[config.mk]
export PLATFORM = asap7
export DESIGN_NAME = xvga_timing_gen
export DESIGN_NICKNAME = d
export VERILOG_FILES = /design/src/rtl/xvga_pkg.sv /design/src/rtl/wrap_counter.sv /design/src/rtl/xvga_timing_gen.sv
export SDC_FILE = /design/constraint.sdc
export NUM_CORES = 1
export LEC_CHECK = 0
export BUFFER_PORTS_ARGS = -buffer_cell BUFx2_ASAP7_75t_R
export CAP_MARGIN = 20
export CORE_UTILIZATION = 56
export CORNER = BC
export CTS_BUF_LIST = BUFx8_ASAP7_75t_R
export DETAILED_ROUTE_END_ITERATION = 6
export PLACE_DENSITY = 0.83
export RECOVER_POWER = 25
export SETUP_SLACK_MARGIN = 5.0
export SLEW_MARGIN = 20
export SYNTH_ARGS = -nofsm -noshare
export SYNTH_HDL_FRONTEND = slang
export SYNTH_SLANG_ARGS = --single-unit
[constraint.sdc]
# times in ps, capacitances in fF
create_clock -name clock -period 335 [get_ports clock]
set_input_delay 67 -clock clock [delete_from_list [all_inputs] [get_ports clock]]
set_output_delay 67 -clock clock [all_outputs]
set_load 1 [all_outputs]
[src/rtl/xvga_pkg.sv]
// xvga_pkg: shared XVGA timing defaults, counter widths and timing descriptor helpers.
package xvga_pkg;

    localparam int unsigned H_W = 11;
    localparam int unsigned V_W = 10;

    localparam int unsigned DEF_H_ACTIVE = 1024;
    localparam int unsigned DEF_H_FP     = 24;
    localparam int unsigned DEF_H_SYNC   = 136;
    localparam int unsigned DEF_H_BP     = 160;

    localparam int unsigned DEF_V_ACTIVE = 768;
    localparam int unsigned DEF_V_FP     = 3;
    localparam int unsigned DEF_V_SYNC   = 6;
    localparam int unsigned DEF_V_BP     = 29;

    // One axis of a video timing: visible region, front porch, sync pulse, back porch.
    typedef struct packed {
        int unsigned active;
        int unsigned fp;
        int unsigned sync;
        int unsigned bp;
    } timing_t;

    function automatic int unsigned timing_total(timing_t t);
        return t.active + t.fp + t.sync + t.bp;
    endfunction

    function automatic int unsigned sync_first(timing_t t);
        return t.active + t.fp;
    endfunction

    function automatic int unsigned sync_last(timing_t t);
        return t.active + t.fp + t.sync - 1;
    endfunction

endpackage

[src/rtl/wrap_counter.sv]
// wrap_counter: enabled up-counter wrapping at MAX, exposing its next value and terminal flag.
module wrap_counter #(
    parameter int unsigned       WIDTH = 8,
    parameter logic [WIDTH-1:0]  MAX   = '1
) (
    input  logic             clock,
    input  logic             reset,
    input  logic             enable,
    output logic [WIDTH-1:0] count,
    output logic [WIDTH-1:0] count_next,
    output logic             tc
);

    assign tc = (count == MAX);

    // Next value: hold when disabled, wrap to zero from MAX, otherwise increment.
    always_comb begin
        count_next = count;
        if (enable) begin
            count_next = tc ? '0 : count + WIDTH'(1);
        end
    end

    // Count register, cleared asynchronously.
    always_ff @(posedge clock or posedge reset) begin
        if (reset) begin
            count <= '0;
        end else begin
            count <= count_next;
        end
    end

endmodule

[src/rtl/xvga_timing_gen.sv]
// xvga_timing_gen: XVGA raster timing generator (counters, syncs, blank, strobes).
// Optional feature: define XVGA_FRAME_COUNT_EN to build the completed-frame counter.
module xvga_timing_gen
    import xvga_pkg::*;
#(
    parameter int unsigned H_ACTIVE = DEF_H_ACTIVE,
    parameter int unsigned H_FP     = DEF_H_FP,
    parameter int unsigned H_SYNC   = DEF_H_SYNC,
    parameter int unsigned H_BP     = DEF_H_BP,
    parameter int unsigned V_ACTIVE = DEF_V_ACTIVE,
    parameter int unsigned V_FP     = DEF_V_FP,
    parameter int unsigned V_SYNC   = DEF_V_SYNC,
    parameter int unsigned V_BP     = DEF_V_BP
) (
    input  logic           clock,
    input  logic           reset,
    input  logic           pixel_en,
    output logic [H_W-1:0] hcount,
    output logic [V_W-1:0] vcount,
    output logic           hsync,
    output logic           vsync,
    output logic           blank,
    output logic           line_start,
    output logic           frame_start,
    output logic [7:0]     frame_count
);

    localparam timing_t H_TIM = '{active: H_ACTIVE, fp: H_FP, sync: H_SYNC, bp: H_BP};
    localparam timing_t V_TIM = '{active: V_ACTIVE, fp: V_FP, sync: V_SYNC, bp: V_BP};

    localparam logic [H_W-1:0] H_MAX    = H_W'(timing_total(H_TIM) - 1);
    localparam logic [H_W-1:0] HS_FIRST = H_W'(sync_first(H_TIM));
    localparam logic [H_W-1:0] HS_LAST  = H_W'(sync_last(H_TIM));
    localparam logic [H_W-1:0] H_VIS    = H_W'(H_ACTIVE);

    localparam logic [V_W-1:0] V_MAX    = V_W'(timing_total(V_TIM) - 1);
    localparam logic [V_W-1:0] VS_FIRST = V_W'(sync_first(V_TIM));
    localparam logic [V_W-1:0] VS_LAST  = V_W'(sync_last(V_TIM));
    localparam logic [V_W-1:0] V_VIS    = V_W'(V_ACTIVE);

    logic [H_W-1:0] h_next;
    logic [V_W-1:0] v_next;
    logic           h_tc;
    logic           v_tc;
    logic           line_wrap;
    logic           frame_wrap;
    logic           hsync_next;
    logic           vsync_next;
    logic           blank_next;

    assign line_wrap  = pixel_en & h_tc;
    assign frame_wrap = line_wrap & v_tc;

    wrap_counter #(
        .WIDTH (H_W),
        .MAX   (H_MAX)
    ) u_hcnt (
        .clock      (clock),
        .reset      (reset),
        .enable     (pixel_en),
        .count      (hcount),
        .count_next (h_next),
        .tc         (h_tc)
    );

    wrap_counter #(
        .WIDTH (V_W),
        .MAX   (V_MAX)
    ) u_vcnt (
        .clock      (clock),
        .reset      (reset),
        .enable     (line_wrap),
        .count      (vcount),
        .count_next (v_next),
        .tc         (v_tc)
    );

    // Decode syncs and blank from the counters' next values so they land on the same edge.
    always_comb begin
        hsync_next = ~((h_next >= HS_FIRST) && (h_next <= HS_LAST));
        vsync_next = ~((v_next >= VS_FIRST) && (v_next <= VS_LAST));
        blank_next = (h_next >= H_VIS) || (v_next >= V_VIS);
    end

    // Output registers; strobes are held high through reset and fire only on a real wrap.
    always_ff @(posedge clock or posedge reset) begin
        if (reset) begin
            hsync       <= 1'b1;
            vsync       <= 1'b1;
            blank       <= 1'b0;
            line_start  <= 1'b1;
            frame_start <= 1'b1;
        end else begin
            hsync       <= hsync_next;
            vsync       <= vsync_next;
            blank       <= blank_next;
            line_start  <= line_wrap;
            frame_start <= frame_wrap;
        end
    end

`ifdef XVGA_FRAME_COUNT_EN
    logic [7:0] frame_cnt_q;

    // Completed-frame counter, bumped on each post-reset frame wrap.
    always_ff @(posedge clock or posedge reset) begin
        if (reset) begin
            frame_cnt_q <= '0;
        end else if (frame_wrap) begin
            frame_cnt_q <= frame_cnt_q + 8'd1;
        end
    end

    assign frame_count = frame_cnt_q;
`else
    assign frame_count = '0;
`endif

endmodule
==> results of run 1 <==
==> per-stage QoR <==
step / hold slack, ps / instance area [sq um] / instances
after global placement: 48.2 / 25.4 / 248
after detailed placement: 50.4 / 25.4 / 248
final: 49.8 / 26.1 / 252
after CTS: 49.8 / 26.1 / 252
after global routing: 52.7 / 26.1 / 252
after floorplan: 45.7 / 23.2 / 189
==> final timing paths <==
check	startpoint	end	slack [ps]
max	u_vcnt.count[2]	vsync	75
min	u_vcnt.count[9]	blank	50
max reg2reg	u_vcnt.count[2]	vsync	75
min reg2reg	u_vcnt.count[9]	blank	50
max in group asynchronous	reset	line_start	203
min in group asynchronous	reset	blank	70
==> per-layer routing <==
metal  share of wire  wire length (microns)  vias to the layer above  global-route usage
M1                 -                      -                      569                   -
M2              0.35                    134                      806               0.167
M3              0.49                    187                      107               0.144
M4              0.11                     43                       26              0.0252
M5             0.044                     17                        0              0.0309
M6                 0                      0                        0                   0
M7                 0                      0                        -                   0
==> critical path: stages, from the launching register on <==
cell and delay (ps):
DFFASRHQNx1 61, OR4x1 41, OR3x1 29, OR5x1 44, XNOR2x1 22, OR3x1 26, OR4x2 31
==> state kept, by name, summed over array words and instances (netlist names) <==
signal / cells
u_hcnt.count: 11
u_vcnt.count: 10
blank: 1
vsync: 1
hsync: 1
frame_start: 1
line_start: 1
==> cell type report <==
type	instances	area, sq um
fillers	202	10.8
flip-flops and latches	26	9.86
multi-input cells	86	9.37
repair buffers	28	2.04
tie cells	34	1.49
inverters	30	1.33
well taps	44	1.28
clock buffers	4	0.700
==> cells by family after synthesis <==
group / after synthesis / synth area share
AND/OR/NAND/NOR: 53 / 0.236
buffers and inverters: 43 / 0.113
other: 2 / 0.00402
XOR/XNOR: 12 / 0.0890
flip-flops: 26 / 0.452
AO/OA/AOI/OAI: 21 / 0.106
==> power groups by stage <==
| stage | clock network (mW) | logic (mW) | registers [mW] |
|---|---|---|---|
| global route | 0.0935 | 0.150 | 0.175 |
| floorplan | 0 | 0.129 | 0.160 |
| CTS | 0.0905 | 0.143 | 0.173 |
| global placement | 0 | 0.141 | 0.174 |
| detailed placement | 0 | 0.142 | 0.176 |
| finish | 0.0901 | 0.142 | 0.174 |
==> cells in the mapped netlist, types with 2 or more instances <==
library cell	number	area, sq um
OR3x1	10	0.875
AO22x1	2	0.262
AND2x2	4	0.350
NOR2x1	6	0.525
OAI21x1	5	0.583
AO21x1	4	0.350
INVx1	29	1.27
BUFx6f	2	0.292
BUFx3	3	0.262
OR4x2	2	0.233
OR2x2	3	0.262
AOI21x1	3	0.350
DFFASRHQNx1	26	9.86
NAND2x1	7	0.612
OR4x1	4	0.408
AND3x1	5	0.437
XNOR2x2	11	1.76
OA21x2	6	0.612
AND5x1	2	0.233
AND4x1	4	0.408
OR5x1	3	0.350
BUFx2	8	0.583
==> key figures, run 1 <==
Clock tree
  – Clk root buf: BUFx8
  – Hold_buf cts: 0
  – Reg clk slew, reported paths: 13 ps
  – TritonCTS clock tree: built
  – Post-CTS resize count: 0
  – # H-tree levels: 1
  – Num CTS Buffers: 3
  – Clk Latency, worst-skew pair: 35 ps
  – Clock sink count: 26
  – Clock tree buffer depth: 2
  – Post-CTS setup buffers: 0

Place
  – I/O Buffers: 28
  – Post-DP HPWL: 300 microns
  – Placer Congestion: 0.536
  – Place WS: 74.8 ps

Finish
  – Most frequent cells in the layout: INVx1, BUFx2, DFFASRHQNx1, TIEHIx1, XNOR2x2
  – Share of cells above drive strength 1: 0.293
  – Ant diodes: 0
  – Leading cell type in the layout, fill and taps excluded: INVx1
  – Final core utilization: 0.707
  – P&R area growth vs syn: 19.7%
  – Layout Nets: 212

Power
  – VDD IR max: 6860 uV
  – Power Internal: 266 uW
  – PwrDens: 15,600 nW/um^2
  – Sequential power share: 0.427
  – P_sw: 140 uW
  – Clock network fraction of total power: 0.222
  – Comb power frac: 0.351
  – Switching Share: 0.345
  – Tot Pwr: 406 uW
  – Pleak: 13.4 nW

Global routing
  – GRT overflow: 0
  – Vias in the first global route: 1,397
  – First-pass GRT wire length: 641 microns
  – Total Routing Usage GR: 0.0746
  – Largest net degree at the start of global routing: 27

Synthesis
  – Yosys cell types: 30
  – Commonest register cell after synthesis: DFFASRHQNx1
  – #FFs+latches synth: 26
  – Async SR Flop Fraction: 1.00
  – Seq/Total Area, Yosys: 0.452
  – Synth Warn #: 1
  – Synth Area per Inst: 0.139 sq um
  – Netlist Area Pre-Place: 21.8 sq um
  – Synth Instances: 157

Timing
  – Final worst slack: 75.3 ps
  – Worst rel slew slack: 0.474
  – Clock skew: 1.53 ps
  – TNS Setup: 0 ps
  – Hold violation total from the final report: 0
  – Setup violations, final: 0
  – Worst Tran Pin Value: 168 ps
  – Max Freq: 3850 MHz
  – Minimum clock period after layout: 260 ps
  – RSZ-0062 raised after global routing: no
  – Slew Viols, Final: 0
  – Final period util: 0.775

Detailed routing
  – Drt wl/cell: 1.52 microns
  – Number of DRC markers in iteration 0: 28
  – Final wirelength: 383 microns
  – Routed vias: 1,508
  – DRT antenna net count: 0
  – Vias per cell: 5.98
  – 1st-pass router iterations: 2
  – # DRC: 0

Setup path
  – R2R cell count: 6
  – Worst EP required: 367 ps
  – Crit end category: flop
  – Startpoint Class: flop
  – Critical path arrival: 291 ps
  – CP max FO: 8
  – CP Class: flop to flop

Min path
  – Hold path depth: 2
  – Min-Delay Path Class: flop to flop

Floorplan
  – Top-Level Pins: 37
  – Die X-Extent: 8.24 microns
  – Row cnt: 22
  – Die ar.: 67.8 sq um
  – Die Height: 8.24 microns
  – Core box area: 36.9 sq um
  – Initial core utilization: 0.591

Run
  – Max-Cap Viols: 0

Outcome
  – Status: complete, no violations
Note: power is estimated with default switching activity, not from simulation.
==> run 2: changes to the inputs <==
--- a/config.mk
+++ b/config.mk
@@ -5,9 +5,10 @@
 export SDC_FILE = /design/constraint.sdc
 export NUM_CORES = 1
 export LEC_CHECK = 0
+export ABC_AREA = 1
 export BUFFER_PORTS_ARGS = -buffer_cell BUFx2_ASAP7_75t_R
 export CAP_MARGIN = 20
-export CORE_UTILIZATION = 56
+export CORE_UTILIZATION = 58
 export CORNER = BC
 export CTS_BUF_LIST = BUFx8_ASAP7_75t_R
 export DETAILED_ROUTE_END_ITERATION = 6
==> constraint.sdc (replaced) <==
# times in ps, capacitances in fF
create_clock -name clock -period 248 [get_ports clock]
set_input_delay 49.6 -clock clock [delete_from_list [all_inputs] [get_ports clock]]
set_output_delay 49.6 -clock clock [all_outputs]
set_load 1 [all_outputs]
==> run 2 against run 1 <==
Net effect:
- global-route usage grew 0.32 points
- via count grew 14%
- clock-buffer cell count did not move
- cell area grew 20%
- wire length rose by 19%
- largest cell class is now multi-input gates
- highest routed layer unchanged
- largest power group is now combinational logic
- register-to-register slack worse by 48 ps
==> key figures, run 2 <==
Place
  – Placer Congestion: 0.495 (-7.5%)
  – I/O Buffers: 28 (unchanged)
  – Post-DP HPWL: 379 microns (+26%)
  – Area after DPL: 30.7 sq um (+21%)

Setup path
  – Reg-to-Reg End: vsync
  – Startpoint Class: flop
  – R2R cell count: 9 (+3)
  – Worst EP required: 270 ps (-97 ps)
  – Crit end category: flop
  – Reg2Reg Setup Slack: 27 ps (-48 ps)
  – CP Class: flop to flop
  – Critical path arrival: 243 ps (-49 ps)
  – CP max FO: 6 (-2)
  – RR Startpoint: u_hcnt.count[0]

Timing
  – Final period util: 0.889 (+0.114)
  – Slew Viols, Final: 0 (unchanged)
  – Minimum clock period after layout: 221 ps (-39.1 ps)
  – Clock skew: 1.76 ps (+0.227 ps)
  – Hold violation total from the final report: 0 (unchanged)
  – TNS Setup: 0 ps (unchanged)
  – RSZ-0062 raised after global routing: no
  – Setup violations, final: 0 (unchanged)
  – Max Freq: 4530 MHz (+18%)
  – Worst rel slew slack: 0.614 (+0.140)
  – Worst Tran Pin Value: 123 ps (-44.8 ps)

Finish
  – Finished Cell Area: 31.4 sq um (+20%)
  – Largest Register: u_hcnt.count
  – P&R area growth vs syn: 18.7%
  – Most frequent cells in the layout: BUFx2, INVx1, DFFASRHQNx1, TIEHIx1, NOR2x1
  – Registers with the most flip-flops: u_hcnt.count (11), u_vcnt.count (10)
  – Share of cells above drive strength 1: 0.319 (+0.0256)
  – Fillers: 234 (+16%)
  – Max FFs per register: 11 (unchanged)
  – Ant diodes: 0 (unchanged)
  – Leading cell type in the layout, fill and taps excluded: BUFx2
  – Layout Nets: 258 (+22%)

Detailed routing
  – Routed vias: 1,722 (+14%)
  – 1st-pass router iterations: 3 (+1)
  – Final wirelength: 457 microns (+19%)
  – M3 routed WL: 237 microns (+27%)
  – Vias per cell: 5.70 (-4.7%)
  – Routed M4 length: 33 microns (-23%)
  – Wl on M2: 168 microns (+25%)
  – # DRC: 0 (unchanged)
  – Number of DRC markers in iteration 0: 50 (+79%)
  – DRT antenna net count: 0 (unchanged)
  – Drt wl/cell: 1.51 microns (-0.43%)

Floorplan
  – Top-Level Pins: 37 (unchanged)
  – Die Height: 8.75 microns (+6.3%)
  – Die ar.: 76.6 sq um (+13%)
  – Row cnt: 24 (+9.1%)
  – Die X-Extent: 8.75 microns (+6.3%)
  – Core box area: 43.4 sq um (+18%)
  – Initial core utilization: 0.610 (+0.0190)

Synthesis
  – Seq/Total Area, Yosys: 0.373 (-0.0798)
  – Cell with the most instances after synthesis: INVx1
  – Yosys cell types: 27 (-10%)
  – Async SR Flop Fraction: 1.00 (unchanged)
  – Top post-synthesis cells by area: DFFASRHQNx1, NOR2x1, XOR2x2
  – Netlist Area Pre-Place: 26.4 sq um (+21%)
  – Synth Area per Inst: 0.134 sq um (-3.7%)
  – #FFs+latches synth: 26 (unchanged)
  – Share of the synthesized area in the top cell type: 0.373 (-0.0798)
  – Synth Instances: 198 (+26%)
  – Post-synth top cells: INVx1, DFFASRHQNx1, NOR2x1
  – Synth Warn #: 1 (unchanged)
  – Commonest register cell after synthesis: DFFASRHQNx1
  – Yosys top cell by area: DFFASRHQNx1

Clock tree
  – Clk root buf: BUFx8
  – Clock sink count: 26 (unchanged)
  – Num CTS Buffers: 3 (unchanged)
  – Hold_buf cts: 0 (unchanged)
  – Reg clk slew, reported paths: 14 ps (about the same)
  – Clock tree buffer depth: 2 (unchanged)
  – Post-CTS resize count: 0 (unchanged)
  – Post-CTS setup buffers: 0 (unchanged)
  – Clk Latency, worst-skew pair: 35 ps (about the same)
  – TritonCTS clock tree: built
  – # H-tree levels: 1 (unchanged)

Run
  – Max-Cap Viols: 0 (unchanged)

Power
  – Pleak: 16.8 nW (+25%)
  – VDD IR max: 4780 uV (-30%)
  – PwrDens: 16,800 nW/um^2 (+7.6%)

Global routing
  – GRT overflow: 0 (unchanged)
  – Vias in the first global route: 1,689 (+21%)
  – Largest net degree at the start of global routing: 19 (-30%)
  – Total Routing Usage GR: 0.0778 (+0.00323)
  – First-pass GRT wire length: 767 microns (+20%)

Outcome
  – Status: complete, no violations

Min path
  – Min-Delay Path Class: input pin to asynchronous set/reset pin
==> run 2: changes by cell type after synthesis, moves of 10 or more <==
| cell | previous run | this run |
|---|---|---|
| NAND2x1 | 7 | 18 |
| NOR2x1 | 6 | 22 |
| OR3x1 | 10 | 0 |
| XNOR2x2 | 11 | 1 |
| XOR2x2 | 0 | 11 |
==> run 2: how the worst max path moves through the flow <==
| stage | startpoint | endpoint | slack, ps | depth (start not counted) |
|---|---|---|---|---|
| 3_3_place_gp | pixel_en | vsync | 31 | 9 |
| 3_5_place_dp | pixel_en | vsync | 28 | 9 |
| 2_1_floorplan | u_vcnt.count[0] | vsync | 43 | 10 |
| 5_1_grt | u_hcnt.count[0] | vsync | 20 | 10 |
| 6_report | u_hcnt.count[0] | vsync | 27 | 9 |
| 4_1_cts | u_hcnt.count[0] | vsync | 29 | 10 |
==> run 2: cells by family after synthesis <==
logic type / Yosys count / share of synthesized area
and+or+nand+nor: 81 / 0.331
AOI/OAI and AO/OA: 28 / 0.119
xor gates and xnor gates: 12 / 0.0728
buffers and inverters: 49 / 0.101
DFF: 26 / 0.373
other: 2 / 0.00331
==> run 2: where the power goes <==
part           leakage [nW]  internal, mW  switching, mW
combinational          13.3         0.100          0.111
sequential             2.90         0.162         0.0312
clock                 0.609        0.0731         0.0494
==> run 2: area by class of cell <==
cell class                 count  area [sq um]  area share
multi-input combinational    121          13.8       0.440
sequential                    26          9.86       0.314
timing repair buffer          29          2.11      0.0673
inverter                      40          2.03      0.0645
tie                           34          1.49      0.0474
tap                           48          1.40      0.0446
clock buffer                   4         0.700      0.0223
==> run 2: metrics by stage <==
step / setup slack (ps) / std cells / power (mW) / utilization / hold slack, ps
finish: 27.4 / 302 / 0.526 / 0.724 / 41.5
CTS: 28.9 / 302 / 0.529 / 0.724 / 41.9
global route: 20.3 / 302 / 0.545 / 0.724 / 41.7
global placement: 30.5 / 298 / 0.405 / 0.708 / 55.2
floorplan: 42.6 / 230 / 0.362 / - / 54.4
detailed placement: 28.2 / 298 / 0.407 / 0.708 / 57.0
==> run 2: metal layers <==
layer / track usage / part of all wire
M4: 0.0182 / 0.072
M2: 0.167 / 0.37
M3: 0.166 / 0.52
M5: 0.0258 / 0.039
M7: 0 / 0
M6: 0 / 0
==> run 2: critical path, cell delays in order, from the launching register on <==
cell and delay (ps):
DFFASRHQNx1 53, NOR2x2 15, NAND2x2 15, NOR3x1 24, NAND2x2 24, XOR2x2 31, NOR2x1 11, AOI21x1 13
NOR2x2 11, NAND2x2 7
==> run 3: changes to the inputs <==
--- a/config.mk
+++ b/config.mk
@@ -15,7 +15,8 @@
 export PLACE_DENSITY = 0.83
 export RECOVER_POWER = 25
 export SETUP_SLACK_MARGIN = 5.0
-export SLEW_MARGIN = 20
 export SYNTH_ARGS = -nofsm -noshare
 export SYNTH_HDL_FRONTEND = slang
+export SYNTH_HIERARCHICAL = 1
+export SYNTH_MINIMUM_KEEP_SIZE = 0
 export SYNTH_SLANG_ARGS = --single-unit
==> run 3 against run 2 <==
Net effect:
- sequential power up 4%
- largest cell class unchanged
- via count down 1.2%
- synthesized cell count stayed put
- combinational power increased by 22%
- cell area is 4.5% higher
- setup slack got worse by 23 ps
- hold slack worse by 19 ps
- first-iteration DRC count decreased by 68%
==> key figures, run 3 <==
Finish
  – Layout Nets: 269 (+4.3%)
  – Largest Register: u_hcnt/count
  – Register area: 9.86 sq um (unchanged)
  – Share of cells above drive strength 1: 0.370 (+0.0509)
  – Most frequent cells in the layout: INVx1, BUFx2, NOR2x1, DFFASRHQNx1, TIEHIx1
  – Max FFs per register: 11 (unchanged)
  – Finished Cell Area: 32.8 sq um (+4.5%)
  – Registers with the most flip-flops: u_hcnt/count (11), u_vcnt/count (10)
  – P&R area growth vs syn: 22.5%
  – Fillers: 230 (-1.7%)
  – Ant diodes: 0 (unchanged)
  – Area of the multi-input gates: 13.7 sq um (-0.74%)
  – Leading cell type in the layout, fill and taps excluded: INVx1

Synthesis
  – Top post-synthesis cells by area: DFFASRHQNx1, NOR2x1, NAND3x1
  – Post-synth top cells: INVx1, NOR2x1, DFFASRHQNx1
  – Synth Area per Inst: 0.135 sq um (+1.3%)
  – Yosys top cell by area: DFFASRHQNx1
  – Yosys cell types: 26 (-3.7%)
  – Commonest register cell after synthesis: DFFASRHQNx1
  – Async SR Flop Fraction: 1.00 (unchanged)
  – Synth Instances: 198 (unchanged)
  – Share of the synthesized area in the top cell type: 0.368 (-0.00487)
  – Seq/Total Area, Yosys: 0.368 (-0.00487)
  – Synth Warn #: 34 (+33)
  – Netlist Area Pre-Place: 26.8 sq um (+1.3%)
  – Cell with the most instances after synthesis: INVx1
  – #FFs+latches synth: 26 (unchanged)

Place
  – Placer Congestion: 0.493 (-0.50%)
  – I/O Buffers: 28 (unchanged)
  – Post-DP HPWL: 361 microns (-4.5%)
  – Area after DPL: 31.6 sq um (+2.8%)

Global routing
  – Total Routing Usage GR: 0.0725 (-0.00527)
  – GRT overflow: 0 (unchanged)
  – Largest net degree at the start of global routing: 15 (-4)
  – First-pass GRT wire length: 715 microns (-6.8%)
  – Vias in the first global route: 1,644 (-2.7%)

Floorplan
  – Row cnt: 24 (unchanged)
  – Die ar.: 77.4 sq um (+1.0%)
  – Top-Level Pins: 37 (unchanged)
  – Initial core utilization: 0.613 (+0.00312)
  – Die X-Extent: 8.80 microns (+0.51%)
  – Die Height: 8.80 microns (+0.51%)
  – Core box area: 43.7 sq um (+0.81%)

Setup path
  – Worst EP required: 270 ps (about the same)
  – Reg2Reg Setup Slack: 4 ps (-23 ps)
  – Critical path launch point: u_hcnt/count[2]
  – Crit end category: flop
  – CP cell instances: NOR2x2 > NAND2x2 > INVx3 > AND4x1 > AND2x4 > INVx5 > NOR2x2 > NAND2x2 > NOR2x1 > AOI21x1 > NOR3x1 > BUFx3 > AOI21x1 > INVx1
  – RR Startpoint: u_hcnt/count[2]
  – CP Class: flop to flop
  – Crit path buf inv count: 4 (+4)
  – CP max FO: 4 (-2)
  – Top delay family on crit path: simple AND/OR/NAND/NOR gates
  – Startpoint Class: flop
  – Critical path arrival: 265 ps (+23 ps)
  – Worst path slowest cell: DFFASRHQNx1
  – Largest stage delay, worst path: 50 ps (-4 ps)

Timing
  – RSZ-0062 raised after global routing: yes
  – Max Freq: 4100 MHz (-9.5%)
  – Worst rel slew slack: 0.785 (+0.170)
  – Final period util: 0.982 (+0.0929)
  – Clock skew: 1.49 ps (-0.266 ps)
  – Setup violations, final: 0 (unchanged)
  – Minimum clock period after layout: 244 ps (+23.0 ps)
  – Slew Viols, Final: 0 (unchanged)
  – Hold violation total from the final report: 0 (unchanged)
  – Worst Tran Pin Value: 69.0 ps (-54.5 ps)
  – Hold_ws: 22.7 ps (-18.7 ps)

Detailed routing
  – Wl on M2: 154 microns (-8.3%)
  – Drt wl/cell: 1.36 microns (-10%)
  – Routed M4 length: 44 microns (+33%)
  – M3 routed WL: 210 microns (-11%)
  – Final wirelength: 425 microns (-7.0%)
  – Routed vias: 1,702 (-1.2%)
  – 1st-pass router iterations: 2 (-1)
  – # DRC: 0 (unchanged)
  – DRT antenna net count: 0 (unchanged)
  – Number of DRC markers in iteration 0: 16 (-68%)
  – Vias per cell: 5.44 (-4.6%)

Outcome
  – Status: complete, no violations

Clock tree
  – Clock sink count: 26 (unchanged)
  – Clk root buf: BUFx8
  – Num CTS Buffers: 3 (unchanged)
  – Hold_buf cts: 0 (unchanged)
  – Reg clk slew, reported paths: 13 ps (about the same)
  – Clk Latency, worst-skew pair: 35 ps (about the same)
  – TritonCTS clock tree: built
  – Clock tree buffer depth: 2 (unchanged)
  – # H-tree levels: 1 (unchanged)

Power
  – Pleak: 19.3 nW (+15%)
  – PwrDens: 17,700 nW/um^2 (+5.4%)
  – VDD IR max: 5030 uV (+5.1%)

Min path
  – Min-Delay Path Class: input pin to asynchronous set/reset pin

Run
  – Max-Cap Viols: 0 (unchanged)
run 3: changes by cell type after synthesis, moves of 2 or more:
cell | before | now
NAND3x1 | 5 | 11
NOR2x2 | 7 | 11
BUFx4f | 0 | 2
XOR2x2 | 11 | 7
INVx2 | 10 | 8
INVx3 | 1 | 4
TIEHIx1 | 1 | 3
AO21x1 | 4 | 0
NOR2x1 | 22 | 27
INVx1 | 28 | 31
NAND2x1 | 18 | 10
OAI21x1 | 14 | 9
run 3: cell type report:
class / instances / area share
flip-flops and latches: 26 / 0.300
multi-input cells: 113 / 0.418
repair buffers: 44 / 0.105
inverters: 44 / 0.0679
well taps: 48 / 0.0426
clock buffers: 4 / 0.0213
tie cells: 34 / 0.0453
run 3: worst paths after layout:
kind,depth (start not counted),end
worst max register to register,14,blank
max in group asynchronous,2,hsync
worst min register to register,1,u_vcnt/count[6]
worst min-delay path,2,blank
min in group clock,2,frame_start
worst max-delay path,14,blank
run 3: per-layer routing:
metal / track usage / vias up / part of all wire
M7: 0 / - / 0
M6: 0 / 0 / 0
M5: 0.0219 / 0 / 0.038
M4: 0.0279 / 22 / 0.10
M3: 0.145 / 87 / 0.49
M2: 0.159 / 917 / 0.36
M1: - / 676 / -
run 3: through the flow:
step / setup TNS, ps / util / power (mW) / std cells / worst slack, ps
after floorplan: 0 / - / 0.379 / 228 / 1.99
after global placement: 0 / 0.722 / 0.453 / 303 / 8.94
after detailed placement: 0 / 0.722 / 0.456 / 303 / 4.69
after CTS: 0 / 0.749 / 0.580 / 312 / 5.07
after global routing: -3.70 / 0.751 / 0.600 / 313 / -3.22
final: 0 / 0.751 / 0.580 / 313 / 4.39
run 3: logic make-up after synthesis:
group / count (synthesis) / share of synthesized area
compound gates: 18 / 0.0778
xor+xnor: 9 / 0.0539
buf+inv: 55 / 0.118
flops: 26 / 0.368
other cells: 4 / 0.00653
simple gates: 86 / 0.376
run 3: timing repair:
action | 4_1_cts | 5_1_grt
resized for setup | 1 | 0
setup buffers | 5 | 1
pin swaps | 5 | 5
endpoints found under the hold margin | 0 | 0
endpoints found under the setup margin | 1 | 2
run 3: worst reg2reg max path, stage by stage (launching register included):
cell	delay (ps)
DFFASRHQNx1	50
NOR2x2	14
NAND2x2	11
INVx3	7
AND4x1	25
AND2x4	20
INVx5	9
NOR2x2	11
NAND2x2	12
NOR2x1	12
AOI21x1	9
NOR3x1	19
BUFx3	19
AOI21x1	7
INVx1	7
run 3: report_power, final:
part | switching [mW] | total, mW | leakage [nW] | internal, mW
combinational | 0.138 | 0.258 | 15.7 | 0.120
sequential | 0.0280 | 0.201 | 3.05 | 0.173
clock | 0.0483 | 0.121 | 0.609 | 0.0731
total | 0.214 | 0.580 | 19.3 | 0.366
